<file path="config.mk">
export PLATFORM = asap7
export DESIGN_NAME = rng_request_arbiter
export DESIGN_NICKNAME = d
export VERILOG_FILES = /design/src/rtl/rng_request_arbiter.sv
export SDC_FILE = /design/constraint.sdc
export NUM_CORES = 1
export LEC_CHECK = 0
export BUFFER_PORTS_ARGS = -buffer_cell BUFx2_ASAP7_75t_R
export CAP_MARGIN = 20
export CORE_ASPECT_RATIO = 0.8
export CORE_MARGIN = 3
export CORE_UTILIZATION = 38
export CORNER = BC
export CTS_BUF_LIST = BUFx8_ASAP7_75t_R
export CTS_CLUSTER_SIZE = 24
export DETAILED_ROUTE_END_ITERATION = 8
export PLACE_DENSITY_LB_ADDON = 0.12
export SLEW_MARGIN = 25
export SYNTH_ARGS = -nofsm -noshare
export SYNTH_HDL_FRONTEND = slang
export SYNTH_SLANG_ARGS = --single-unit
</file>
<file path="constraint.sdc">
# times in ps, capacitances in fF
create_clock -name i_clk -period 240 [get_ports i_clk]
set_input_delay 36 -clock i_clk [delete_from_list [all_inputs] [get_ports i_clk]]
set_output_delay 36 -clock i_clk [all_outputs]
set_load 3 [all_outputs]
</file>
<file path="src/rtl/rng_request_arbiter.sv">
// Round-robin arbiter that shares one 2-bit randomizer stream and hands out WORD_W-bit words.
// Optional repeat-count health check and HALT state are compiled in with `define RNG_HEALTH_CHECK_EN.
module rng_request_arbiter #(
   parameter int NUM_REQ      = 4,
   parameter int WORD_W       = 8,
   parameter int WARMUP_CYC   = 16,
   parameter int REPEAT_LIMIT = 8
) (
   input  logic               i_clk,
   input  logic               i_reset_n,
   input  logic [NUM_REQ-1:0] i_req,
   output logic [NUM_REQ-1:0] o_ack,
   output logic [WORD_W-1:0]  o_word,
   output logic               o_rng_en,
   input  logic [1:0]         i_rng_bits,
   output logic               o_busy,
   output logic               o_health_fail
);

   localparam int SYM     = WORD_W / 2;
   localparam int IDX_W   = (NUM_REQ > 1) ? $clog2(NUM_REQ) : 1;
   localparam int CNT_MAX = (WARMUP_CYC > SYM) ? WARMUP_CYC : SYM;
   localparam int CNT_W   = $clog2(CNT_MAX + 1);

   typedef enum logic [2:0] {
      ST_WARMUP,
      ST_IDLE,
      ST_FILL,
`ifdef RNG_HEALTH_CHECK_EN
      ST_HALT,
`endif
      ST_DELIVER
   } state_t;

   state_t              state_q, state_d;
   logic [CNT_W-1:0]    cnt_q, cnt_d;
   logic [IDX_W-1:0]    grant_q, grant_d;
   logic [IDX_W-1:0]    rr_q, rr_d;
   logic [WORD_W-1:0]   shift_q, shift_d;
   logic [WORD_W-1:0]   word_q, word_d;
   logic                en_q, en_d;
   logic [IDX_W-1:0]    pick;
   logic                trip;

   // First set request at or after the RR pointer: scanning downwards lets the nearest one win.
   always_comb begin
      pick = rr_q;
      for (int k = NUM_REQ - 1; k >= 0; k--) begin
         if (i_req[(int'(rr_q) + k) % NUM_REQ]) pick = IDX_W'((int'(rr_q) + k) % NUM_REQ);
      end
   end

`ifdef RNG_HEALTH_CHECK_EN
   localparam int REP_W = $clog2(REPEAT_LIMIT + 1);

   logic [1:0]       prev_q;
   logic [REP_W-1:0] rep_q, rep_d;
   logic             fail_q;

   // A zero count means no symbol has been captured since reset, so the first one starts a run of 1.
   always_comb begin
      rep_d = rep_q;
      trip  = 1'b0;
      if (en_q) begin
         rep_d = (rep_q != '0 && i_rng_bits == prev_q) ? rep_q + REP_W'(1) : REP_W'(1);
         trip  = (rep_d == REP_W'(REPEAT_LIMIT));
      end
   end

   always_ff @(posedge i_clk or negedge i_reset_n) begin
      if (!i_reset_n) begin
         prev_q <= '0;
         rep_q  <= '0;
         fail_q <= 1'b0;
      end else begin
         if (en_q) prev_q <= i_rng_bits;
         rep_q  <= rep_d;
         fail_q <= fail_q | trip;
      end
   end

   assign o_health_fail = fail_q;
`else
   logic unused_repeat_limit;
   assign unused_repeat_limit = (REPEAT_LIMIT > 0);
   assign trip                = 1'b0;
   assign o_health_fail       = 1'b0;
`endif

   always_comb begin
      // NOTE: every variable gets a default before the case, so no path can infer a latch.
      state_d = state_q;
      cnt_d   = cnt_q;
      grant_d = grant_q;
      rr_d    = rr_q;
      shift_d = shift_q;
      word_d  = word_q;
      o_ack   = '0;
      o_word  = word_q;
      case (state_q)
         ST_WARMUP: begin
            if (en_q) begin
               if (cnt_q == CNT_W'(WARMUP_CYC - 1)) begin
                  cnt_d   = '0;
                  state_d = ST_IDLE;
               end else begin
                  cnt_d = cnt_q + CNT_W'(1);
               end
            end
         end
         ST_IDLE: begin
            if (|i_req) begin
               grant_d = pick;
               cnt_d   = '0;
               state_d = ST_FILL;
            end
         end
         ST_FILL: begin
            shift_d = WORD_W'({shift_q, i_rng_bits});
            if (cnt_q == CNT_W'(SYM - 1)) begin
               cnt_d   = '0;
               state_d = ST_DELIVER;
            end else begin
               cnt_d = cnt_q + CNT_W'(1);
            end
         end
         ST_DELIVER: begin
            if (i_req[grant_q]) begin
               o_ack[grant_q] = 1'b1;
               o_word         = shift_q;
               word_d         = shift_q;
            end
            rr_d    = (grant_q == IDX_W'(NUM_REQ - 1)) ? '0 : grant_q + IDX_W'(1);
            state_d = ST_IDLE;
         end
`ifdef RNG_HEALTH_CHECK_EN
         ST_HALT: state_d = ST_HALT;
`endif
         default: state_d = ST_WARMUP;
      endcase
`ifdef RNG_HEALTH_CHECK_EN
      if (trip) state_d = ST_HALT;
`endif
   end

   // The enable is registered so it is low in reset and rises on the first edge after release.
   assign en_d = (state_d == ST_WARMUP) || (state_d == ST_FILL);

   always_ff @(posedge i_clk or negedge i_reset_n) begin
      if (!i_reset_n) begin
         state_q <= ST_WARMUP;
         cnt_q   <= '0;
         grant_q <= '0;
         rr_q    <= '0;
         shift_q <= '0;
         word_q  <= '0;
         en_q    <= 1'b0;
      end else begin
         // NOTE: non-blocking assignments so every flop samples the pre-edge values together.
         state_q <= state_d;
         cnt_q   <= cnt_d;
         grant_q <= grant_d;
         rr_q    <= rr_d;
         shift_q <= shift_d;
         word_q  <= word_d;
         en_q    <= en_d;
      end
   end

   assign o_rng_en = en_q;
   assign o_busy   = (state_q != ST_IDLE);

   logic unused_trip;
   assign unused_trip = trip;

endmodule
</file>
* Word-level counts from Yosys, hierarchy flattened
Cells that the tools add are included.
Word-level totals: register bits after elaboration 29, output and inout bits 15, input bits 8, logic and storage cells 76
Cells by class: equal/unequal tests 10, add/sub/neg operators 5, bitwise operators 3, reduce and logical (&&, ||, !) cells 11, mux-type cells 34, $lt $le $gt $ge 6
Operator list (number):
- $mux W5 | 4
- $mux W8 | 2
- $pmux W5 S3 | 1
- $lt A3 B4 Y1 const B | 3
- $mux W3 | 4
- $pmux W3 S4 | 1
- $bmux W1 S2 | 5
- $mux W2 | 5
- $eq A3 B2 Y1 const B | 3
- $mux W1 | 9
- $mux W4 | 2
- $logic_not A3 Y1 | 2
- $lt A2 B3 Y1 const B | 2
- $reduce_or A2 Y1 | 3
- $add A5 B1 Y5 const B | 1
- $eq A5 B2 Y1 const B | 1
- $eq A5 B4 Y1 const B | 1
- $add A2 B1 Y2 const B | 2
- $add A2 B2 Y2 const B | 2
- $ne A2 B2 Y1 const B | 2
- $reduce_or A4 Y1 | 1
- $and A1 B1 Y1 const A | 3
- $eq A3 B1 Y1 const B | 1
- $ne A3 B1 Y1 const B | 1
- 8 further kinds | 8

* Longest topological paths before layout
Gate-level depths: netlist (run 1).
depth in word-level cells 10, gate-level depth with buffers 7, gate-level depth less buffers 5

* Worst setup path after synthesis (run 1)
OpenSTA, ideal clock, no wires.
path type register to output, start point reg grant_q[0], end point out o_word[2], stages on the path, launching flop included 8, data required time 204.0 ps, setup slack 49.7 ps, arrival time 154.3 ps, cell sequence DFFASRHQNx1 -> BUFx3 -> NAND2x1 -> OA21x2 -> AOI211x1 -> BUFx3 -> NAND2x1 -> OA21x2
On the way: longest elaborated chain between the ends 4
RTL lines:
- start, declared | line 37 | logic [IDX_W-1:0] grant_q, grant_d;
- start signal, assigned | line 162 | grant_q <= grant_d;
- $bmux W1 S2 | line 128 | if (i_req[grant_q]) begin
- $mux W1 (not written as such) | line 128
- $mux W8 | line 128
- $mux W8 | line 100 | case (state_q)
- end, declared | line 13 | output logic [WORD_W-1:0] o_word,
No other way between the ends. The select of a mux whose other input is x is not followed.

* Worst setup path after layout (run 1)
start point reg grant_q[0], end point out o_word[0]
The elaborated chain is that of the path after synthesis.

==> results.yml, run 1 <==
run_status:
  status: "finished, violations left"
  violations: "setup timing"
grt:
  grt_use_total: 0.0285
  grt_max_degree: 29
  grt_pass1_wl_um: 703
  grt.overflow.total: 0
  grt_pass1_vias: 1399
cells_and_area:
  drive_gt1_frac: 0.289
  final_core_util: 0.496
  syn_to_final_growth_pct: 22.1
  antenna_cells: 0
  final_cell_area_um2: 27.6
  finish.net_count: 220
synthesis:
  synth_area_um2: 22.6
  synth_warnings: 1
  synthCells: 162
  synth_area_per_cell_um2: 0.140
  synth_fa_ha_area_frac: 0
  ys_seq_elements: 28
  synth_compound_area_frac: 0.197
  yosys-top-cells-area: "DFFASRHQNx1 (47%), NAND2x1 (6.2%), OA21x2 (5.9%)"
  synth_area_leader_cell: "DFFASRHQNx1"
  synth_comb_area_leader: "simple AND/OR/NAND/NOR gates"
  synthXorXnorAreaFrac: 0.00710
  ys_seq_area_frac: 0.470
  synth.top_cell.area_share: 0.470
  yosys.area_share.simple: 0.239
  synthDistinctLibCells: 28
drt:
  wl_per_cell_um: 1.71
  wl_um: 443
  vias: 1539
  via_per_inst: 5.94
  drtPass1Iterations: 4
  drc: 0
  drtIter0Drc: 55
  ant_nets: 0
sta:
  clock.fmax_mhz: 4060
  setup_violations: 12
  drv_slew: 0
  rsz0062_at_grt: "true"
  holdWs_ps: 10.0
  period_share: 1.03
  period_needed_ps: 246
  setup_slack_ps: -6.03
  hold_viol: 0
  worstMarginPinSlew_ps: 92.5
  clock_skew_ps: 3.27
  slew_headroom: 0.711
min_path:
  hold_path.class: "in2async"
cts:
  cts_buffers: 3
  clock_latency_ps: 37
  hold_buffers: 0
  clockRootBuffer: "BUFx8"
  ctsLongestPathBuffers: 2
  cts.sinks: 28
  cts_tree: "built"
  htree_levels: 1
  clk_pin_slew_worst_paths_ps: 17
die:
  design.die.area_um2: 189
  die_h_um: 12.9
  initial_utilization: 0.406
  core_area_um2: 55.6
  die_x_um: 14.6
  fp-row-count: 24
  num_io_pins: 23
worst_setup_path:
  crit_type: "reg2out"
  endpoint: "o_word[0]"
  crit_path_max_fanout: 10
  startpoint: "grant_q[0]"
  r2r-end: "state_q[0]"
  cp.arrival_ps: 210
  critPathLaunchType: "flop"
  r2r_cells: 5
  r2r-start: "cnt_q[0]"
  rrSetupSlack_ps: 53
  required_ps: 204
  endpoint_kind: "output pin"
power_and_ir_drop:
  fin_total_pwr_w: 0.000900
  powerDensity_nw_per_um2: 32600
  power_leakage_nw: 14.8
  max-vdd-ir-drop_v: 0.00847
placement:
  hpwl_um: 336
  place.gp.congestion: 0.499
  dpl_worst_slack_ps: 20.8
  io_buffer_count: 21
  placed_cell_area_um2: 26.2
flow_run:
  drv_cap: 0
==> kinds of logic after synthesis <==
group                     after synthesis
and+or+nand+nor                        58
AOI/OAI and AO/OA                      40
buffers and inverters                  33
DFF                                    28
other                                   2
xor gates and xnor gates                1
==> metal layers <==
| layer | wire length (um) | vias up | global-route usage |
|---|---|---|---|
| M4 | 38 | 18 | 0.0150 |
| M7 | 0 | - | 0 |
| M2 | 179 | 844 | 0.0652 |
| M3 | 212 | 66 | 0.0521 |
| M6 | 0 | 0 | 0 |
| M1 | - | 611 | - |
| M5 | 13 | 0 | 0.00641 |
==> timing repair <==
action | CTS | global route
setup buffers | 2 | 0
pin swaps | 0 | 0
gates cloned | 0 | 1
resized for setup | 15 | 6
endpoints found under the setup margin | 12 | 12
==> worst max-delay path, stage by stage, from the launching register on <==
cell	delay [ps]
DFFASRHQNx1	52
BUFx3	19
OA21x2	16
AOI211x1	19
BUFx6f	22
NAND2x1	10
OA21x2	18
BUFx3	15
==> area by class of cell <==
class | instances | area [um2]
Clock buffer | 3 | 0.525
Fill cell | 307 | 28.0
Multi-Input combinational cell | 99 | 10.0
Sequential cell | 28 | 10.6
Tie cell | 29 | 1.27
Timing Repair Buffer | 28 | 2.67
Tap cell | 48 | 1.40
Clock inverter | 1 | 0.0729
Inverter | 23 | 1.04
==> sequential cells by signal (all words and copies together) (netlist names) <==
signal	count
o_rng_en	1
word_q	8
shift_q	8
grant_q	2
state_q	2
rr_q	2
cnt_q	5
==> power by group <==
group	switching [W]	internal (W)	leakage, nW
Sequential	0.0000893	0.000299	3.43
Clock	0.0000560	0.0000592	0.506
Combinational	0.000190	0.000207	10.9
Total	0.000335	0.000565	14.8
==> metrics by stage <==
| step | setup TNS, ps | std cells |
|---|---|---|
| 4_1_cts | -32.1 | 258 |
| 5_1_grt | -138 | 259 |
| 2_1_floorplan | 0 | 189 |
| 3_3_place_gp | 0 | 252 |
| 6_report | -46.5 | 259 |
| 3_5_place_dp | 0 | 252 |
==> cells in the mapped netlist <==
master,instances
OR4x1,6
OA211x2,3
NOR2x1,6
AND5x1,1
AND4x1,5
BUFx2,6
INVx1,21
NOR3x1,1
AO21x1,7
BUFx6f,1
BUFx3,3
TIELOx1,1
OR2x2,3
AO221x1,1
OR5x1,1
TIEHIx1,1
OAI21x1,4
AOI211x1,1
INVx2,2
NAND2x1,16
AND3x1,12
AND2x2,4
DFFASRHQNx1,28
XNOR2x2,1
AOI21x1,10
OR3x2,3
AOI221x1,1
OA21x2,13
==> cells in the final DEF (no fill, tap or decap), types with 4 or more instances in the layout <==
| cell | Yosys | final |
|---|---|---|
| AOI21x1 | 10 | 10 |
| AO21x1 | 7 | 7 |
| AND4x1 | 5 | 5 |
| AND3x1 | 12 | 12 |
| NAND2x1 | 16 | 16 |
| TIEHIx1 | 1 | 28 |
| BUFx6f | 1 | 6 |
| INVx1 | 21 | 21 |
| OAI21x1 | 4 | 4 |
| DFFASRHQNx1 | 28 | 28 |
| BUFx2 | 6 | 9 |
| BUFx3 | 3 | 13 |
| AND2x2 | 4 | 4 |
| OR4x1 | 6 | 6 |
| NOR2x1 | 6 | 6 |
| OA21x2 | 13 | 13 |
==> worst min-delay path by stage <==
stage / start / to / slack [ps] / depth (start not counted)
after floorplan: i_reset_n / cnt_q[0] / 19 / 0
after CTS: i_rng_bits[1] / shift_q[1] / 13 / 2
final: i_reset_n / word_q[6] / 10 / 1
after global placement: shift_q[6] / shift_q[6] / 41 / 1
after detailed placement: shift_q[6] / shift_q[6] / 41 / 1
after global routing: i_rng_bits[1] / shift_q[1] / 13 / 2
(Power assumes the default switching activity.)
==> run 2: changes to the inputs <==
==> constraint.sdc (replaced) <==
# times in ps, capacitances in fF
create_clock -name i_clk -period 240 [get_ports i_clk]
set_input_delay 12 -clock i_clk [delete_from_list [all_inputs] [get_ports i_clk]]
set_output_delay 12 -clock i_clk [all_outputs]
set_load 3 [all_outputs]
==> run 2 against run 1 <==
  * The flow now finishes without violations
  * First-iteration DRC count decreased by 47%
  * Worst hold slack worse by 9.1 ps
  * Maximum frequency increased by 6.9%
  * Largest cell class unchanged
  * Highest routed layer unchanged
==> results.yml, run 2 (same netlist as run 1, synthesis figures left out) <==
sta:
  slew_headroom: 0.717
  drv_slew: 0
  setup_violations: 0
  clock_skew_ps: 2.09
  period_needed_ps: 230
  rsz0062_at_grt: "false"
  tns_ps: 0
  period_share: 0.959
  clock.fmax_mhz: 4340
  hold_viol: 0
  worstMarginPinSlew_ps: 90.4
cells_and_area:
  drive_gt1_frac: 0.299
  fillers: 300
  reg_top3: "shift_q x8, word_q x8, cnt_q x5"
  finish.net_count: 223
  syn_to_final_growth_pct: 20.8
  antenna_cells: 0
  layout_common_cells: "DFFASRHQNx1 (28), TIEHIx1 (28), BUFx2 (25), INVx1 (21), NAND2x1 (16)"
  final_core_util: 0.491
cts:
  htree_levels: 1
  clk_pin_slew_worst_paths_ps: 15
  clockRootBuffer: "BUFx8"
  cts_buffers: 3
  clock_latency_ps: 36
  cts_tree: "built"
  cts.sinks: 28
  ctsLongestPathBuffers: 2
die:
  fp-row-count: 24
  design.die.area_um2: 189
  num_io_pins: 23
  die_x_um: 14.6
  die_h_um: 12.9
  initial_utilization: 0.406
  core_area_um2: 55.6
grt:
  grt_pass1_wl_um: 711
  grt_max_degree: 29
  grt_use_total: 0.0290
  grt_pass1_vias: 1446
  grt.overflow.total: 0
worst_setup_path:
  crit_type: "reg2out"
  r2r-start: "cnt_q[0]"
  rrSetupSlack_ps: 52
  endpoint_kind: "output pin"
  crit_path_max_fanout: 20
  critPathLaunchType: "flop"
  cp.arrival_ps: 218
  r2r-end: "state_q[0]"
  r2r_cells: 5
  required_ps: 228
run_status:
  status: "finished, final reports clean"
drt:
  via_per_inst: 5.88
  drtPass1Iterations: 4
  drc: 0
  wl_per_cell_um: 1.71
  vias: 1540
  drtIter0Drc: 29
  wl_um: 449
  ant_nets: 0
min_path:
  hold_path.class: "in2async"
placement:
  place.gp.congestion: 0.492
  io_buffer_count: 21
  hpwl_um: 347
power_and_ir_drop:
  powerDensity_nw_per_um2: 32200
  max-vdd-ir-drop_v: 0.00597
  power_leakage_nw: 13.9
flow_run:
  drv_cap: 0
==> run 2: metrics by stage <==
stage / setup WS, ps / area (um2) / cells / hold slack, ps / power (W)
after floorplan: 66.3 / 23.8 / 189 / -4.90 / 0.000700
after global placement: 37.7 / 26.0 / 250 / 27.9 / 0.000739
after detailed placement: 34.6 / 26.0 / 250 / 28.0 / 0.000747
after CTS: 6.20 / 27.1 / 260 / 0.932 / 0.000878
after global routing: 2.67 / 27.3 / 262 / 1.01 / 0.000910
final: 9.77 / 27.3 / 262 / 0.937 / 0.000878
==> run 2: final cells by class <==
type                            instances  area (um2)  area share
Inverter                               23        1.04      0.0379
Tie cell                               29        1.27      0.0464
Clock buffer                            3       0.525      0.0192
Timing Repair Buffer                   31        2.38      0.0870
Multi-Input combinational cell         99        10.0       0.367
Sequential cell                        28        10.6       0.389
Tap cell                               48        1.40      0.0513
Clock inverter                          1      0.0729     0.00267
==> run 2: worst max-delay path by stage <==
stage	slack [ps]	to	from
2_1_floorplan	66	state_q[0]	cnt_q[1]
6_report	10	o_word[2]	grant_q[0]
3_3_place_gp	38	o_word[2]	grant_q[0]
5_1_grt	3	o_word[1]	grant_q[0]
4_1_cts	6	o_word[2]	grant_q[0]
3_5_place_dp	35	o_word[2]	grant_q[0]
==> run 2: worst max-delay path: stages (launching register included) <==
cell and delay (ps):
DFFASRHQNx1 57, NAND2x1 16, OA21x2 18, AOI211x1 14
BUFx4f 27, NAND2x1 12, OA21x2 18, BUFx2 17
==> run 2: power by group <==
group / leakage [nW] / switching, W / internal, W / total, W
Combinational: 9.95 / 0.000187 / 0.000185 / 0.000372
Sequential: 3.43 / 0.0000908 / 0.000299 / 0.000390
Clock: 0.506 / 0.0000570 / 0.0000593 / 0.000116
==> run 2: what timing repair did <==
action / 4_1_cts / 5_1_grt
setup buffers: 3 / 1
cloned: 0 / 0
resized for setup: 0 / 1
endpoints found under the hold margin: 30 / 1
hold buffers: 3 / 1
endpoints found under the setup margin: 8 / 7
==> run 2: layer usage <==
| metal | routed length (um) | share of wire | GRT usage |
|---|---|---|---|
| M2 | 179 | 0.40 | 0.0648 |
| M3 | 209 | 0.47 | 0.0524 |
| M4 | 41 | 0.091 | 0.0153 |
| M5 | 19 | 0.042 | 0.00919 |
| M6 | 0 | 0 | 0 |
| M7 | 0 | 0 | 0 |
==> run 3: changes to the inputs <==
--- a/config.mk
+++ b/config.mk
@@ -5,6 +5,7 @@
 export SDC_FILE = /design/constraint.sdc
 export NUM_CORES = 1
 export LEC_CHECK = 0
+export ABC_AREA = 1
 export BUFFER_PORTS_ARGS = -buffer_cell BUFx2_ASAP7_75t_R
 export CAP_MARGIN = 20
 export CORE_ASPECT_RATIO = 0.8
==> run 3 against run 2 <==
  * The run now ends with hold timing unresolved
  * Clock power fell by 6%
  * Combinational power rose by 59%
  * Critical path depth unchanged
  * Power increased by 22%
  * Design area up 6.2%
  * Critical path type unchanged
  * Largest power group is now combinational cells
==> results.yml, run 3 <==
die:
  die_x_um: 14.9
  num_io_pins: 23
  design.die.area_um2: 196
  fp-row-count: 25
  initial_utilization: 0.406
  core_area_um2: 59.8
  die_h_um: 13.1
sta:
  drv_slew: 0
  period_share: 0.961
  hold_viol: 5
  worstMarginPinSlew_ps: 93.1
  setup_slack_ps: 9.36
  clock.fmax_mhz: 4340
  rsz0062_at_grt: "false"
  period_needed_ps: 231
  slew_headroom: 0.709
  holdWs_ps: -0.569
  clock_skew_ps: 1.15
  tns_ps: 0
  setup_violations: 0
cts:
  cts_buffers: 3
  clk_pin_slew_worst_paths_ps: 14
  cts_tree: "built"
  cts.sinks: 28
  htree_levels: 1
  clockRootBuffer: "BUFx8"
  clock_latency_ps: 35
  ctsLongestPathBuffers: 2
synthesis:
  synth_ff_type: "DFFASRHQNx1"
  synth_area_per_cell_um2: 0.141
  synthDistinctLibCells: 29
  synth_area_um2: 24.2
  synth_area_leader_cell: "DFFASRHQNx1"
  ys_seq_area_frac: 0.438
  yosys-top-cells-area: "DFFASRHQNx1 (44%), OAI21x1 (8.2%), AOI21x1 (6.7%)"
  synth_top_cells_by_count: "DFFASRHQNx1 (28), NOR2x1 (18), AO21x1 (17), OAI21x1 (17), AND2x2 (16)"
  synthArstFlopShare: 1.00
  ys_seq_elements: 28
  synth.top_cell.area_share: 0.438
  yosysMostFrequentCell: "DFFASRHQNx1"
  synth_warnings: 1
  synthCells: 172
drt:
  ant_nets: 0
  drc: 0
  m4_length_um: 34
  wl_um: 461
  vias: 1629
  drtPass1Iterations: 3
  wl_per_cell_um: 1.67
  m2_length_um: 202
  m3_length_um: 204
  drtIter0Drc: 22
  via_per_inst: 5.90
grt:
  grt_pass1_vias: 1543
  grt_pass1_wl_um: 751
  grt_max_degree: 29
  grt.overflow.total: 0
  grt_use_total: 0.0285
min_path:
  hold_path.class: "in2async"
worst_setup_path:
  crit_type: "reg2out"
  cp.arrival_ps: 219
  required_ps: 228
  endpoint_kind: "output pin"
  critPathLaunchType: "flop"
  rrSetupSlack_ps: 37
  crit_path_max_fanout: 12
placement:
  hpwl_um: 374
  place.gp.congestion: 0.554
  dpl_worst_slack_ps: 32.7
  io_buffer_count: 21
power_and_ir_drop:
  max-vdd-ir-drop_v: 0.00785
  power_leakage_nw: 14.2
  combPwrFrac: 0.551
  p_int_w: 0.000601
  p_seq_frac: 0.348
  powerDensity_nw_per_um2: 37000
  p_switching_w: 0.000473
  clockPowerShare: 0.102
  p_sw_frac: 0.440
cells_and_area:
  syn_to_final_growth_pct: 19.7
  layout_common_cells: "DFFASRHQNx1 (28), TIEHIx1 (28), BUFx2 (24), NOR2x1 (18)"
  reg_top3: "shift_q x8, word_q x8, cnt_q x5"
  finish.net_count: 236
  final_core_util: 0.485
  drive_gt1_frac: 0.301
  antenna_cells: 0
  fillers: 332
flow_run:
  drv_cap: 0
run_status:
  violations: "hold timing"
  status: "finished, violations left"
## run 3: critical path: stages (launching register included)
cell	delay [ps]
DFFASRHQNx1	44
BUFx3	20
AND3x1	12
AO21x1	17
OAI21x1	25
INVx3	24
AND2x2	22
BUFx2	17
## run 3: layout make-up
cell class                      count  area [um2]  share of cell area
Inverter                           22        1.21              0.0417
Multi-Input combinational cell    114        11.7               0.402
Clock buffer                        3       0.525              0.0181
Sequential cell                    28        10.6               0.366
Tie cell                           29        1.27              0.0437
Timing Repair Buffer               30        2.27              0.0784
Tap cell                           50        1.46              0.0503
## run 3: per-layer routing
| layer | part of all wire | global-route usage | vias up |
|---|---|---|---|
| M7 | 0 | 0 | - |
| M6 | 0 | 0 | 0 |
| M5 | 0.041 | 0.00801 | 0 |
| M4 | 0.074 | 0.0130 | 15 |
| M3 | 0.44 | 0.0512 | 64 |
| M2 | 0.44 | 0.0662 | 910 |
| M1 | - | - | 640 |
## run 3: what timing repair did
| item | 4_1_cts | 5_1_grt |
|---|---|---|
| setup buffers | 3 | 0 |
| hold buffers | 3 | 0 |
| gates resized for setup | 0 | 1 |
| setup endpoints to repair | 12 | 12 |
| hold endpoints to repair | 30 | 0 |
| gates cloned | 0 | 0 |
| pin swaps | 0 | 1 |
## run 3: power groups by stage
| stage | clock network (W) | registers, W | logic (W) |
|---|---|---|---|
| final | 0.000109 | 0.000374 | 0.000592 |
| after global routing | 0.000114 | 0.000380 | 0.000624 |
| after CTS | 0.000110 | 0.000374 | 0.000597 |
| after detailed placement | 0 | 0.000385 | 0.000578 |
| after global placement | 0 | 0.000385 | 0.000573 |
| after floorplan | 0 | 0.000355 | 0.000528 |
## run 3: worst paths after layout
check / start / endpoint / cells after the start
worst min-delay path: i_reset_n / word_q[5] / 2
worst max-delay path: grant_q[1] / o_ack[1] / 7
min in group i_clk: i_rng_bits[1] / shift_q[1] / 3
worst min register to register: shift_q[6] / word_q[6] / 1
max in group asynchronous: i_reset_n / cnt_q[0] / 2
worst max register to register: rr_q[0] / grant_q[0] / 8
## run 3: kinds of logic (layout without fill, tap and decap cells)
logic type,Yosys count,in the layout,synth area share
and+or+nand+nor,58,58,0.229
AOI/OAI and AO/OA,54,54,0.239
DFF,28,28,0.438
buffers and inverters,28,55,0.0776
other,2,29,0.00361
xor gates and xnor gates,2,2,0.0132
## run 3: through the flow
step,area (um2),hold slack (ps),power (W),cells
4_1_cts,29.0,0.254,0.00108,276
2_1_floorplan,25.4,-4.90,0.000883,199
5_1_grt,29.0,0.126,0.00112,276
3_5_place_dp,28.0,27.0,0.000963,267
3_3_place_gp,28.0,27.0,0.000958,267
6_report,29.0,-0.569,0.00107,276
